$ cat config.mk
export PLATFORM = asap7
export DESIGN_NAME = rob_dispatch_alloc
export DESIGN_NICKNAME = d
export VERILOG_FILES = /design/src/rtl/rob_dispatch_alloc.sv
export SDC_FILE = /design/constraint.sdc
export NUM_CORES = 1
export LEC_CHECK = 0
export BUFFER_PORTS_ARGS = -buffer_cell BUFx3_ASAP7_75t_R
export CAP_MARGIN = 30
export CORE_ASPECT_RATIO = 0.8
export CORE_MARGIN = 1
export CORE_UTILIZATION = 40
export CORNER = TC
export CTS_CLUSTER_DIAMETER = 8
export DETAILED_ROUTE_END_ITERATION = 6
export GPL_ROUTABILITY_DRIVEN = 0
export GPL_TIMING_DRIVEN = 0
export PLACE_DENSITY = 0.66
export SLEW_MARGIN = 20
export SYNTH_ARGS = -nofsm -noshare
export SYNTH_HDL_FRONTEND = slang
export SYNTH_SLANG_ARGS = --single-unit
$ cat constraint.sdc
# times in ps, capacitances in fF
create_clock -name clk -period 585 [get_ports clk]
set_input_delay 117 -clock clk [delete_from_list [all_inputs] [get_ports clk]]
set_output_delay 117 -clock clk [all_outputs]
set_load 10 [all_outputs]
$ cat src/rtl/rob_dispatch_alloc.sv
// rob_dispatch_alloc: ROB write-side allocator. Assigns circular ROB indices
// to up to DISPATCH_WIDTH in-order dispatch slots, steers them to the banks
// (bank = idx mod DISPATCH_WIDTH), tracks occupancy and handles flush.
// Ports: clk/rst (sync, active-high); disp_valid/disp_dst_reg in;
// disp_ready/disp_rob_idx out (comb); retire_cnt/flush in;
// bank_w_en/bank_w_data out (registered); tail_ptr/rob_count/rob_empty/
// rob_full/alloc_err status out.
// Option: define ROB_ALLOC_PARTIAL_EN to admit groups smaller than
// DISPATCH_WIDTH when fewer than DISPATCH_WIDTH entries are free.
module rob_dispatch_alloc #(
    parameter int NUM_ROB_ENTS   = 64,
    parameter int DISPATCH_WIDTH = 4,
    parameter int DST_REG_BITS   = 5
) (
    input  logic clk,
    input  logic rst,
    input  logic [DISPATCH_WIDTH-1:0] disp_valid,
    input  logic [DISPATCH_WIDTH*DST_REG_BITS-1:0] disp_dst_reg,
    output logic disp_ready,
    output logic [DISPATCH_WIDTH*$clog2(NUM_ROB_ENTS)-1:0] disp_rob_idx,
    input  logic [$clog2(DISPATCH_WIDTH):0] retire_cnt,
    input  logic flush,
    output logic [DISPATCH_WIDTH-1:0] bank_w_en,
    output logic [DISPATCH_WIDTH*DST_REG_BITS-1:0] bank_w_data,
    output logic [$clog2(NUM_ROB_ENTS)-1:0] tail_ptr,
    output logic [$clog2(NUM_ROB_ENTS):0] rob_count,
    output logic rob_empty,
    output logic rob_full,
    output logic alloc_err
);
    localparam int IW = $clog2(NUM_ROB_ENTS);
    localparam int CW = IW + 1;
    localparam int SW = CW + 1;
    localparam int RW = $clog2(DISPATCH_WIDTH) + 1;
    localparam int BW = $clog2(DISPATCH_WIDTH);
    localparam int DB = DST_REG_BITS;
    localparam int DW = DISPATCH_WIDTH;

    logic [IW-1:0] tail_q, tail_d;
    logic [IW-1:0] head_q, head_d;
    logic [CW-1:0] count_q, count_d;
    logic err_q, err_d;
    logic [DW-1:0] wen_q, wen_d;
    logic [DW*DB-1:0] wdata_q, wdata_d;

    logic [RW-1:0] n_disp;
    logic run;
    logic [CW-1:0] free;
    logic accept;
    logic [BW-1:0] bank;
    logic [SW-1:0] sum;
    logic underflow;

    // Count of leading contiguous valid slots; later slots are ignored.
    always_comb begin
        n_disp = '0;
        run = 1'b1;
        for (int k = 0; k < DW; k++) begin
            if (run && disp_valid[k]) begin
                n_disp = n_disp + RW'(1);
            end else begin
                run = 1'b0;
            end
        end
    end

    assign free = CW'(NUM_ROB_ENTS) - count_q;

`ifdef ROB_ALLOC_PARTIAL_EN
    assign disp_ready = ~flush & (free >= CW'(n_disp));
`else
    assign disp_ready = ~flush & (free >= CW'(DW));
`endif

    assign accept = disp_ready & (n_disp != '0);

    always_comb begin
        for (int k = 0; k < DW; k++) begin
            disp_rob_idx[k*IW +: IW] = tail_q + IW'(k);
        end
    end

    // Slot k lands in bank (tail+k) mod DW; the group never splits.
    always_comb begin
        wen_d = '0;
        wdata_d = '0;
        bank = '0;
        if (accept) begin
            for (int k = 0; k < DW; k++) begin
                if (RW'(k) < n_disp) begin
                    bank = tail_q[BW-1:0] + BW'(k);
                    wen_d[bank] = 1'b1;
                    wdata_d[bank*DB +: DB] = disp_dst_reg[k*DB +: DB];
                end
            end
        end
    end

    // Occupancy: dispatch and retire both apply; underflow saturates at 0.
    always_comb begin
        sum = SW'(count_q) + (accept ? SW'(n_disp) : SW'(0));
        underflow = SW'(retire_cnt) > sum;
        head_d = head_q + IW'(retire_cnt);
        err_d = err_q | underflow;
        count_d = underflow ? '0 : CW'(sum - SW'(retire_cnt));
        tail_d = tail_q;
        if (flush) begin
            count_d = '0;
            tail_d = head_d;
        end else if (accept) begin
            tail_d = tail_q + IW'(n_disp);
        end
    end

    always_ff @(posedge clk) begin
        if (rst) begin
            tail_q  <= '0;
            head_q  <= '0;
            count_q <= '0;
            err_q   <= 1'b0;
            wen_q   <= '0;
            wdata_q <= '0;
        end else begin
            tail_q  <= tail_d;
            head_q  <= head_d;
            count_q <= count_d;
            err_q   <= err_d;
            wen_q   <= wen_d;
            wdata_q <= wdata_d;
        end
    end

    assign bank_w_en   = wen_q;
    assign bank_w_data = wdata_q;
    assign tail_ptr    = tail_q;
    assign rob_count   = count_q;
    assign rob_empty   = (count_q == '0);
    assign rob_full    = (count_q == CW'(NUM_ROB_ENTS));
    assign alloc_err   = err_q;

endmodule
==> flow_summary_export.csv, run 1 <==
group,metric,value,unit
global_route,grt_max_degree,15,
clocking,postCtsResizedCells,0,
floorplan,floorplan.io_pins,95,
power,power.combinational.fraction,0.500,
clocking,cts_root_buffer,"BUFx4",
yosys,async_flop_share,0,
yosys,synthesis.area,45.9,sq um
timing,final_period_minus_worst_setup_slack,563,ps
worst_setup_path,cp-start-kind,"flip-flop",
job,drv.max_cap_violation_count,0,
finish,multi_input_comb_area,28.0,sq um
timing,final.period_utilization,0.962,
worst_setup_path,critPathCaptureType,"flip-flop",
yosys,synth_area_leader_cell,"DFFHQNx1",
routing,wl_m2,456,microns
placement,hpwlAfterDp,839,microns
clocking,clkLatencyLatePin,59,ps
power,p_switching,0.144,mW
worst_setup_path,ff2ff_path_depth,14,
yosys,postSynthCellCount,378,
timing,max_freq,1.78,GHz
timing,finClkSkew,4.21,ps
routing,drtAntennaViolNets,0,
finish,seq_area,12.8,sq um
yosys,post-synth-top-count-cell,"INVx1",
worst_setup_path,rrSetupSlack,22,ps
power,power.clock.fraction,0.202,
finish,syn_to_final_growth,24.8,%
worst_hold_path,worstHoldEndpoint,"alloc_err$_SDFF_PP0_",
clocking,numCtsBuffers,5,
floorplan,placeableCoreArea,113,sq um
finish,layout.core_utilization,0.508,
power,post-layout-total-power,0.355,mW
yosys,synth.yosys.warnings,1,
timing,final-hold-violation-count,0,
worst_setup_path,crit_arrival,609,ps
global_route,grt_remaining_overflow,0,
global_route,wire_length_of_the_first_global_routing_pass,1.63,mm
yosys,synth.ff_latch_count,44,
floorplan,fp.dieArea,162,sq um
clocking,cts.sink_count,44,
floorplan,die_width,14.0,microns
power,power_density,6200,nW/um^2
routing,wl_m4,100,microns
worst_setup_path,worstReg2RegEnd,"rob_count[6]$_SDFF_PP0_",
yosys,synth_flop_cell,"DFFHQNx1",
clocking,tritoncts,"built",
status,outcome,"complete, no violations",
clocking,cts_max_level,2,
timing,max_slew_margin,0.749,
yosys,yosysUniqueCellTypes,41,
routing,detail_route.iter0.violations,105,
power,vdd_drop_max,0.00170,V
routing,drcViolationCount,0,
floorplan,std_cell_rows,35,
worst_hold_path,hold_path_class,"flip-flop to flip-flop",
clocking,clk_transition_reported_paths,28,ps
finish,n_antenna_cell,0,
yosys,synth.avg_cell_area,0.121,sq um
finish,layout-drive-gt1-share,0.514,
worst_setup_path,worstPathMaxFanout,9,
yosys,yosysTopAreaCellShare,0.280,
routing,routed_via_density,6.79,
power,internal_power,0.211,mW
power,share_seq_of_total_power,0.297,
yosys,synth_nets,414,
worst_setup_path,worst_r2r_startpoint,"rob_count[1]$_SDFF_PP0_",
worst_hold_path,hp-start,"alloc_err$_SDFF_PP0_",
global_route,first_global_vias,3402,
timing,transition_at_the_pin_with_the_smallest_max_transition_slack,80.3,ps
routing,routed_wirelength,1.04,mm
routing,detailroute.wirelength.m3,442,microns
worst_hold_path,worst_hold_path.num_cells,1,
power,power.leakage,58.6,nW
clocking,ctsLongestPathBuffers,2,
placement,placement.io_buffers,92,
timing,whs,55.0,ps
power,swShare,0.406,
yosys,synth-seq-area-share,0.280,
floorplan,die_h,11.6,microns
floorplan,starting_density_of_the_core,0.407,
timing,timing_max_transition_violations_final,0,
routing,routed-via-count,3730,
global_route,globalRouteTotalUtil,0.0777,
yosys,synth_top_cells_by_area,"DFFHQNx1, AND2x2, XNOR2x2",
timing,finalSetupViolCount,0,
worst_setup_path,crit_required,631,ps
finish,net_count_of_the_finished_layout,514,
routing,post_drt_wl_per_cell,1.89,microns
yosys,netlist_top_cells_count,"INVx1, AND2x2, DFFHQNx1",
timing,unrepaired_setup_endpoints_after_global_routing,"no",
worst_setup_path,critPathKind,"flip-flop to flip-flop",
routing,drt_first_pass_iters,4,
finish,nFillCells,604,
flip-flops by register name, indices dropped and copies added, names as in the netlist:
register and flops:
bank_w_data 20, rob_count 7, head_q 6, tail_ptr 6
bank_w_en 4, alloc_err 1
power by group through the flow:
stage	clock network, mW	registers [mW]	logic, mW
after global routing	0.0748	0.106	0.184
after detailed placement	0	0.110	0.177
after floorplan	0	0.110	0.141
after CTS	0.0724	0.106	0.178
after global placement	0	0.109	0.176
final	0.0717	0.106	0.178
layout by cell type, fill, tap and decap left out, types with 4 or more instances in the layout:
| cell | synthesis | layout |
|---|---|---|
| XNOR2x2 | 16 | 16 |
| AO32x1 | 20 | 20 |
| AND2x2 | 47 | 47 |
| DFFHQNx1 | 44 | 44 |
| FAx1 | 6 | 6 |
| OR4x1 | 5 | 5 |
| AND4x1 | 7 | 7 |
| INVx1 | 54 | 54 |
| BUFx3 | 5 | 98 |
| BUFx2 | 24 | 24 |
| BUFx4 | 0 | 5 |
| OA211x2 | 4 | 4 |
| OR2x2 | 5 | 5 |
| OR3x1 | 12 | 12 |
| OA21x2 | 11 | 11 |
| AO222x2 | 10 | 10 |
| NOR2x1 | 15 | 15 |
| AND3x1 | 16 | 16 |
| NAND2x1 | 9 | 9 |
| OAI21x1 | 5 | 5 |
| AO21x1 | 28 | 28 |
timing repair:
item	4_1_cts	5_1_grt
hold buffers	0	0
setup buffers	0	1
setup endpoints to repair	1	2
pin swaps	1	1
critical path, stage by stage, from the launching register on:
cell and delay (ps):
DFFHQNx1 85, AND5x2 49, NAND3x2 24, INVx3 13, OR4x1 38, BUFx3 27
OR3x1 38, FAx1 49, BUFx3 29, FAx1 30, OR2x2 31, AO31x2 34
AND5x2 47, OR3x1 18, AND4x2 34
final cells by class:
cell class,instances,share of cell area
clock buffer,7,0.0201
clock inverter,1,0.00127
multi-input combinational,246,0.489
buffer,31,0.0433
sequential,44,0.224
inverter,57,0.0445
timing repair buffer,93,0.142
tap,70,0.0356
cell families (layout without fill, tap and decap cells):
kind of cell | count (synthesis) | after routing | share of synthesized area
fa+ha+maj | 7 | 7 | 0.0296
xor+xnor | 20 | 20 | 0.0702
simple gates | 129 | 129 | 0.279
buf+inv | 88 | 189 | 0.110
compound gates | 90 | 90 | 0.232
flops | 44 | 44 | 0.280
worst max path at each step:
| stage | startpoint | end | slack, ps | cells past startpoint |
|---|---|---|---|---|
| 6_report | rob_count[1]$_SDFF_PP0_ | rob_count[6]$_SDFF_PP0_ | 22 | 14 |
| 5_1_grt | rob_count[1]$_SDFF_PP0_ | rob_count[6]$_SDFF_PP0_ | 4 | 14 |
| 4_1_cts | rob_count[1]$_SDFF_PP0_ | rob_count[6]$_SDFF_PP0_ | 1 | 13 |
| 3_5_place_dp | disp_valid[0] | rob_count[6]$_SDFF_PP0_ | -39 | 13 |
| 3_3_place_gp | disp_valid[0] | rob_count[6]$_SDFF_PP0_ | -37 | 13 |
| 2_1_floorplan | rob_count[2]$_SDFF_PP0_ | rob_count[6]$_SDFF_PP0_ | 7 | 12 |
stage by stage:
stage               setup slack (ps)  instances  area, sq um  TNS (ps)
floorplan                       7.13        378         45.9         0
global route                    4.15        549         57.3         0
CTS                             1.14        548         57.2         0
finish                          22.0        549         57.3         0
detailed placement             -39.0        540         56.0      -101
global placement               -37.4        540         56.0     -98.4
per-layer routing:
layer,share of wire,global-route usage,vias up
M4,0.096,0.0286,53
M7,0,0,-
M2,0.44,0.191,1965
M3,0.43,0.140,226
M6,0,0,0
M1,-,-,1486
M5,0.038,0.0206,0
(Power assumes the default switching activity.)
==> run 2, diff against run 1 <==
--- a/config.mk
+++ b/config.mk
@@ -5,6 +5,7 @@
 export SDC_FILE = /design/constraint.sdc
 export NUM_CORES = 1
 export LEC_CHECK = 0
+export ABC_AREA = 1
 export BUFFER_PORTS_ARGS = -buffer_cell BUFx3_ASAP7_75t_R
 export CAP_MARGIN = 30
 export CORE_ASPECT_RATIO = 0.8
==> run 2 against run 1 <==
  * Global-route usage is essentially flat
  * Largest cell class unchanged
  * Core utilization down 0.38 points
  * Worst setup slack gained 70 ps
  * Combinational power shrank 4%
  * Cell count up 2.6%
  * First-iteration DRC count decreased by 24%
  * Largest power group unchanged
  * Sequential power about the same
  * Register-to-register slack gained 70 ps
  * Wire length grew 0.29%
  * Maximum frequency increased by 14%
  * Sequential share of layout area is essentially flat
  * Via count shrank 0.80%
==> flow_summary_export.csv, run 2 <==
group,metric,value,unit
worst_setup_path,worstPathMaxFanout,5,
yosys,synth_area_leader_cell,"DFFHQNx1",
worst_setup_path,crit_required,630,ps
worst_setup_path,worst_r2r_startpoint,"rob_count[1]$_SDFF_PP0_",
timing,final-hold-violation-count,0,
finish,mostFrequentLayoutCell,"BUFx3",
floorplan,placeableCoreArea,114,sq um
timing,transition_at_the_pin_with_the_smallest_max_transition_slack,101,ps
global_route,grt_max_degree,13,
routing,drt_first_pass_iters,6,
routing,drcViolationCount,0,
worst_setup_path,critical_path.cell_chain,"AND2x4 -> INVx2 -> NOR2x1 -> AOI21x1 -> OAI21x1 -> NOR2x1 -> NAND2x1 -> FAx1 -> FAx1 -> INVx1 -> OAI21x1 -> NAND2x1 -> NOR2x1 -> NAND3x1 -> AOI21x1",
finish,mostFrequentLayoutCells,"BUFx3, INVx1, NOR2x1, DFFHQNx1, AO32x1",
yosys,synth_flop_cell,"DFFHQNx1",
finish,syn_to_final_growth,23.1,%
yosys,synth_nets,430,
clocking,cts_max_level,2,
routing,detail_route.iter0.violations,80,
worst_setup_path,crit_arrival,539,ps
clocking,cts_root_buffer,"BUFx4",
status,outcome,"complete, no violations",
routing,routed-via-count,3700,
floorplan,die_width,14.1,microns
yosys,postSynthCellCount,394,
routing,post_drt_wl_per_cell,1.85,microns
clocking,ctsLongestPathBuffers,2,
yosys,synthesis.area,46.6,sq um
worst_setup_path,path_common_cell,"NOR2x1",
floorplan,std_cell_rows,35,
worst_setup_path,rrSetupSlack,92,ps
placement,detailedPlace.worstSlack,58.0,ps
power,vdd_drop_max,0.00123,V
clocking,cts_hold_repair.buffers,0,
timing,final.period_utilization,0.843,
clocking,clkLatencyLatePin,57,ps
power,power_density,5520,nW/um^2
routing,drtAntennaViolNets,0,
global_route,wire_length_of_the_first_global_routing_pass,1.65,mm
timing,max_freq,2.03,GHz
clocking,postCtsResizedCells,0,
routing,routed_wirelength,1.04,mm
clocking,cts_post_setup_buffers_inserted,0,
finish,net_count_of_the_finished_layout,530,
worst_hold_path,hp-start,"alloc_err$_SDFF_PP0_",
yosys,yosysUniqueCellTypes,32,
yosys,synth.ff_latch_count,44,
worst_setup_path,critPathCaptureType,"flip-flop",
timing,max_slew_margin,0.685,
global_route,first_global_vias,3536,
worst_setup_path,endpoint,"rob_count[6]$_SDFF_PP0_",
floorplan,floorplan.io_pins,95,
power,post-layout-total-power,0.317,mW
timing,timing_max_transition_violations_final,0,
yosys,synth.yosys.warnings,1,
worst_setup_path,path_buf_inv,2,
worst_setup_path,ff2ff_path_depth,15,
timing,setup_total_negative_slack,0,ps
clocking,clk_transition_reported_paths,25,ps
global_route,grt_remaining_overflow,0,
floorplan,die_h,11.7,microns
floorplan,starting_density_of_the_core,0.410,
placement,hpwlAfterDp,850,microns
timing,final_period_minus_worst_setup_slack,493,ps
yosys,synth-seq-area-share,0.275,
yosys,async_flop_share,0,
global_route,globalRouteTotalUtil,0.0779,
routing,routed_via_density,6.57,
finish,layout.core_utilization,0.504,
worst_setup_path,crit_path_start,"rob_count[1]$_SDFF_PP0_",
yosys,netlist_top_cells_count,"INVx1, DFFHQNx1, NOR2x1",
yosys,synth_top_cells_by_area,"DFFHQNx1, NOR2x1, AO32x1",
worst_setup_path,max_stage_delay,92,ps
clocking,cts.sink_count,44,
worst_setup_path,path_depth,15,
worst_hold_path,hold_path_class,"flip-flop to flip-flop",
clocking,numCtsBuffers,5,
worst_setup_path,critPathKind,"flip-flop to flip-flop",
timing,finalSetupViolCount,0,
finish,nFillCells,621,
yosys,synth.avg_cell_area,0.118,sq um
worst_setup_path,critPathTopFamily,"simple AND/OR/NAND/NOR gates",
timing,post-route-worst-setup-slack,91.6,ps
clocking,tritoncts,"built",
power,power.leakage,54.5,nW
worst_setup_path,crit_slowest_cell,"FAx1",
worst_setup_path,cp-start-kind,"flip-flop",
finish,n_antenna_cell,0,
timing,finClkSkew,4.30,ps
finish,flip_flop_count_of_the_largest_register_after_layout,20,
finish,layout-drive-gt1-share,0.408,
yosys,post-synth-top-count-cell,"INVx1",
yosys,yosysTopAreaCellShare,0.275,
worst_setup_path,worstReg2RegEnd,"rob_count[6]$_SDFF_PP0_",
floorplan,fp.dieArea,164,sq um
timing,unrepaired_setup_endpoints_after_global_routing,"no",
placement,placement.io_buffers,93,
job,drv.max_cap_violation_count,0,
run 2: cell count changes after synthesis, sizes merged, moves of 11 or more:
| cell | before | now |
|---|---|---|
| AOI21 | 3 | 19 |
| OAI21 | 5 | 16 |
| AND2 | 47 | 21 |
| AO221 | 0 | 11 |
| NAND2 | 9 | 27 |
| NOR2 | 15 | 45 |
| AO21 | 29 | 18 |
| XOR2 | 3 | 18 |
| XNOR2 | 17 | 1 |
run 2: kinds of logic (layout without fill, tap and decap cells):
group	Yosys count	in the layout	share of synthesized area
fa+ha+maj	7	7	0.0291
xor+xnor	19	19	0.0654
buf+inv	92	191	0.112
flops	44	44	0.275
simple gates	120	120	0.248
compound gates	112	112	0.271
run 2: per-stage QoR:
stage          hold WS (ps)  area (sq um)  std cells
4_1_cts                68.3          57.4        563
2_1_floorplan          71.4          46.6        394
5_1_grt                70.4          57.4        563
3_3_place_gp           67.6          56.8        557
3_5_place_dp           68.1          56.8        557
6_report               67.9          57.4        563
run 2: routing by layer:
layer	share of wire	vias up	routed length (microns)	track usage
M5	0.050	0	52	0.0242
M2	0.38	1892	393	0.176
M6	0	0	0	0
M3	0.46	253	482	0.153
M4	0.11	62	114	0.0279
M7	0	-	0	0
M1	-	1493	-	-
run 2: worst min path at each step:
stage | cells after the start | slack, ps | endpoint
2_1_floorplan | 2 | 71 | tail_ptr[3]$_SDFFE_PP0P_
3_3_place_gp | 2 | 68 | alloc_err$_SDFF_PP0_
3_5_place_dp | 2 | 68 | alloc_err$_SDFF_PP0_
4_1_cts | 2 | 68 | alloc_err$_SDFF_PP0_
5_1_grt | 2 | 70 | alloc_err$_SDFF_PP0_
6_report | 2 | 68 | alloc_err$_SDFF_PP0_
run 2: power by group:
part	leakage, nW	switching [mW]	internal, mW
logic	44.1	0.110	0.0604
registers	9.75	0.00472	0.0984
clock network	0.674	0.0270	0.0163
total	54.5	0.142	0.175
run 2: area by class of cell:
class	instances	area [sq um]	area share
timing repair buffer	93	8.14	0.142
multi-input combinational	258	28.6	0.498
buffer	28	2.32	0.0404
clock buffer	5	0.510	0.00889
tap	70	2.04	0.0356
sequential	44	12.8	0.224
clock inverter	1	0.0729	0.00127
inverter	64	2.89	0.0503
run 2: worst min-delay path, stage by stage, from the launching register on:
cell      delay, ps
DFFHQNx1         51
INVx1            10
OA21x2           23
==> run 3, diff against run 2 <==
--- a/config.mk
+++ b/config.mk
@@ -16,7 +16,7 @@
 export DETAILED_ROUTE_END_ITERATION = 6
 export GPL_ROUTABILITY_DRIVEN = 0
 export GPL_TIMING_DRIVEN = 0
-export PLACE_DENSITY = 0.66
+export PLACE_DENSITY = 0.69
 export SLEW_MARGIN = 20
 export SYNTH_ARGS = -nofsm -noshare
 export SYNTH_HDL_FRONTEND = slang
==> constraint.sdc (replaced) <==
# times in ps, capacitances in fF
create_clock -name clk -period 440 [get_ports clk]
set_input_delay 88 -clock clk [delete_from_list [all_inputs] [get_ports clk]]
set_output_delay 88 -clock clk [all_outputs]
set_load 10 [all_outputs]
==> run 3 against run 2 <==
  * Wire length rose by 2.0%
  * First-iteration DRC count increased by 3.8%
  * Sequential power grew 34%
  * Global-route usage hardly changed
  * Sequential share of layout area decreased by 0.26 points
  * Non-clock buffer count grew 6
  * Cell count up 1.4%
==> flow_summary_export.csv, run 3 (synthesis results as in run 2) <==
group,metric,value,unit
worst_setup_path,worst_r2r_startpoint,"rob_count[4]$_SDFF_PP0_",
worst_setup_path,worstPathMaxFanout,4,
finish,mostFrequentLayoutCell,"BUFx3",
placement,hpwlAfterDp,865,microns
finish,mostFrequentLayoutCells,"BUFx3, INVx1, NOR2x1",
global_route,grt_remaining_overflow,0,
routing,routed-via-count,3839,
floorplan,starting_density_of_the_core,0.410,
finish,multi_input_comb_area,28.6,sq um
timing,timing_max_transition_violations_final,0,
routing,wl_m4,129,microns
global_route,globalRouteTotalUtil,0.0781,
placement,detailedPlace.worstSlack,-41.4,ps
worst_hold_path,worst_hold_path.num_cells,3,
finish,nFillCells,631,
floorplan,die_h,11.7,microns
global_route,first_global_vias,3569,
timing,post-route-worst-setup-slack,16.9,ps
floorplan,fp.dieArea,164,sq um
floorplan,die_width,14.1,microns
clocking,cts_max_level,2,
timing,final_period_minus_worst_setup_slack,423,ps
finish,net_count_of_the_finished_layout,536,
clocking,cts.sink_count,44,
finish,layout-drive-gt1-share,0.423,
routing,detailroute.wirelength.m3,484,microns
floorplan,std_cell_rows,35,
finish,syn_to_final_growth,24.8,%
routing,drtAntennaViolNets,0,
clocking,cts_root_buffer,"BUFx4",
power,power.clock.fraction,0.148,
placement,placement.io_buffers,93,
timing,unrepaired_setup_endpoints_after_global_routing,"yes",
finish,seq_area,12.9,sq um
routing,routed_wirelength,1.06,mm
floorplan,floorplan.io_pins,95,
worst_setup_path,crit_required,493,ps
worst_setup_path,ff2ff_path_depth,16,
worst_setup_path,worstReg2RegEnd,"rob_count[6]$_SDFF_PP0_",
timing,finClkSkew,3.56,ps
finish,stdcell_count,571,
timing,final-hold-violation-count,0,
power,p_switching,0.192,mW
clocking,numCtsBuffers,5,
routing,routed_via_density,6.72,
worst_setup_path,rrSetupSlack,17,ps
worst_setup_path,critPathKind,"flip-flop to flip-flop",
power,internal_power,0.240,mW
routing,drt_first_pass_iters,4,
status,outcome,"complete, no violations",
routing,post_drt_wl_per_cell,1.86,microns
placement,placed_cells_incl_taps,557,
finish,flip_flop_count_of_the_largest_register_after_layout,20,
timing,max_slew_margin,0.744,
power,power.leakage,55.8,nW
clocking,clk_transition_reported_paths,23,ps
power,swShare,0.444,
power,post-layout-total-power,0.432,mW
power,vdd_drop_max,0.00145,V
worst_hold_path,hp-start,"retire_cnt[0]",
worst_setup_path,cp-start-kind,"flip-flop",
floorplan,placeableCoreArea,114,sq um
worst_hold_path,worstHoldEndpoint,"rob_count[0]$_SDFF_PP0_",
timing,transition_at_the_pin_with_the_smallest_max_transition_slack,82.0,ps
global_route,wire_length_of_the_first_global_routing_pass,1.66,mm
power,share_seq_of_total_power,0.319,
worst_setup_path,crit_arrival,477,ps
power,power_density,7420,nW/um^2
timing,finalSetupViolCount,0,
timing,max_freq,2.36,GHz
clocking,clkLatencyLatePin,57,ps
worst_hold_path,hold_path_class,"input port to flip-flop",
finish,n_antenna_cell,0,
clocking,ctsLongestPathBuffers,2,
routing,drcViolationCount,0,
global_route,grt_max_degree,14,
timing,final.period_utilization,0.962,
routing,detail_route.iter0.violations,83,
timing,whs,61.5,ps
job,drv.max_cap_violation_count,0,
power,power.combinational.fraction,0.533,
clocking,tritoncts,"built",
worst_setup_path,critPathCaptureType,"flip-flop",
routing,wl_m2,404,microns
## run 3: changes by cell type in the layout (fill, tap and decap cells not counted), sizes merged
cell  change
BUF       +8
## run 3: worst max-delay path, stage by stage (launching register included)
cell      delay [ps]
DFFHQNx2          80
INVx5             18
NAND2x1           16
NOR2x1            14
AOI21x1           12
OAI21x1           22
NOR2x1            20
NAND2x1           23
FAx1              52
BUFx3             26
FAx1              16
INVx1             23
OAI21x1           21
NAND2x1           23
NOR2x1            20
NAND3x1           21
AOI21x1           11
## run 3: cell type report
class,count,area share
plain buffers,27,0.0386
well taps,70,0.0351
clock buffers,7,0.0113
flip-flops and latches,44,0.221
multi-input cells,258,0.491
repair buffers,100,0.151
inverters,64,0.0501
clock inverters,1,0.00125
## run 3: repair_timing
| action | in CTS | in global routing |
|---|---|---|
| setup endpoints to repair | 7 | 3 |
| pin swaps | 3 | 2 |
| resized for setup | 0 | 0 |
| setup buffers | 5 | 2 |
| endpoints found under the hold margin | 0 | 0 |
| hold buffers | 0 | 0 |
## run 3: how the worst max path moves through the flow
| stage | from | to | cells past startpoint |
|---|---|---|---|
| after floorplan | rob_count[4]$_SDFF_PP0_ | rob_count[6]$_SDFF_PP0_ | 14 |
| after global placement | disp_valid[0] | rob_count[6]$_SDFF_PP0_ | 14 |
| after detailed placement | disp_valid[0] | rob_count[6]$_SDFF_PP0_ | 14 |
| final | rob_count[4]$_SDFF_PP0_ | rob_count[6]$_SDFF_PP0_ | 16 |
| after CTS | tail_ptr[1]$_SDFFE_PP0P_ | disp_rob_idx[23] | 8 |
| after global routing | rob_count[4]$_SDFF_PP0_ | rob_count[6]$_SDFF_PP0_ | 16 |
## run 3: metal layers
layer	up-vias	part of all wire	global-route usage
M7	-	0	0
M6	0	0	0
M5	0	0.042	0.0209
M4	55	0.12	0.0291
M3	281	0.46	0.151
M2	1995	0.38	0.180
M1	1508	-	-
## run 3: stage by stage
stage	utilization	TNS, ps	cell area (sq um)
global placement	0.500	-190	56.8
finish	0.511	0	58.2
global route	0.511	-4.79	58.2
detailed placement	0.500	-196	56.8
CTS	0.510	0	58.0
floorplan	-	-116	46.7
## run 3: power groups by stage
stage	logic, mW	clock network (mW)	registers (mW)
2_1_floorplan	0.179	0	0.144
3_3_place_gp	0.227	0	0.142
3_5_place_dp	0.228	0	0.143
4_1_cts	0.232	0.0644	0.137
5_1_grt	0.238	0.0678	0.138
6_report	0.230	0.0639	0.138
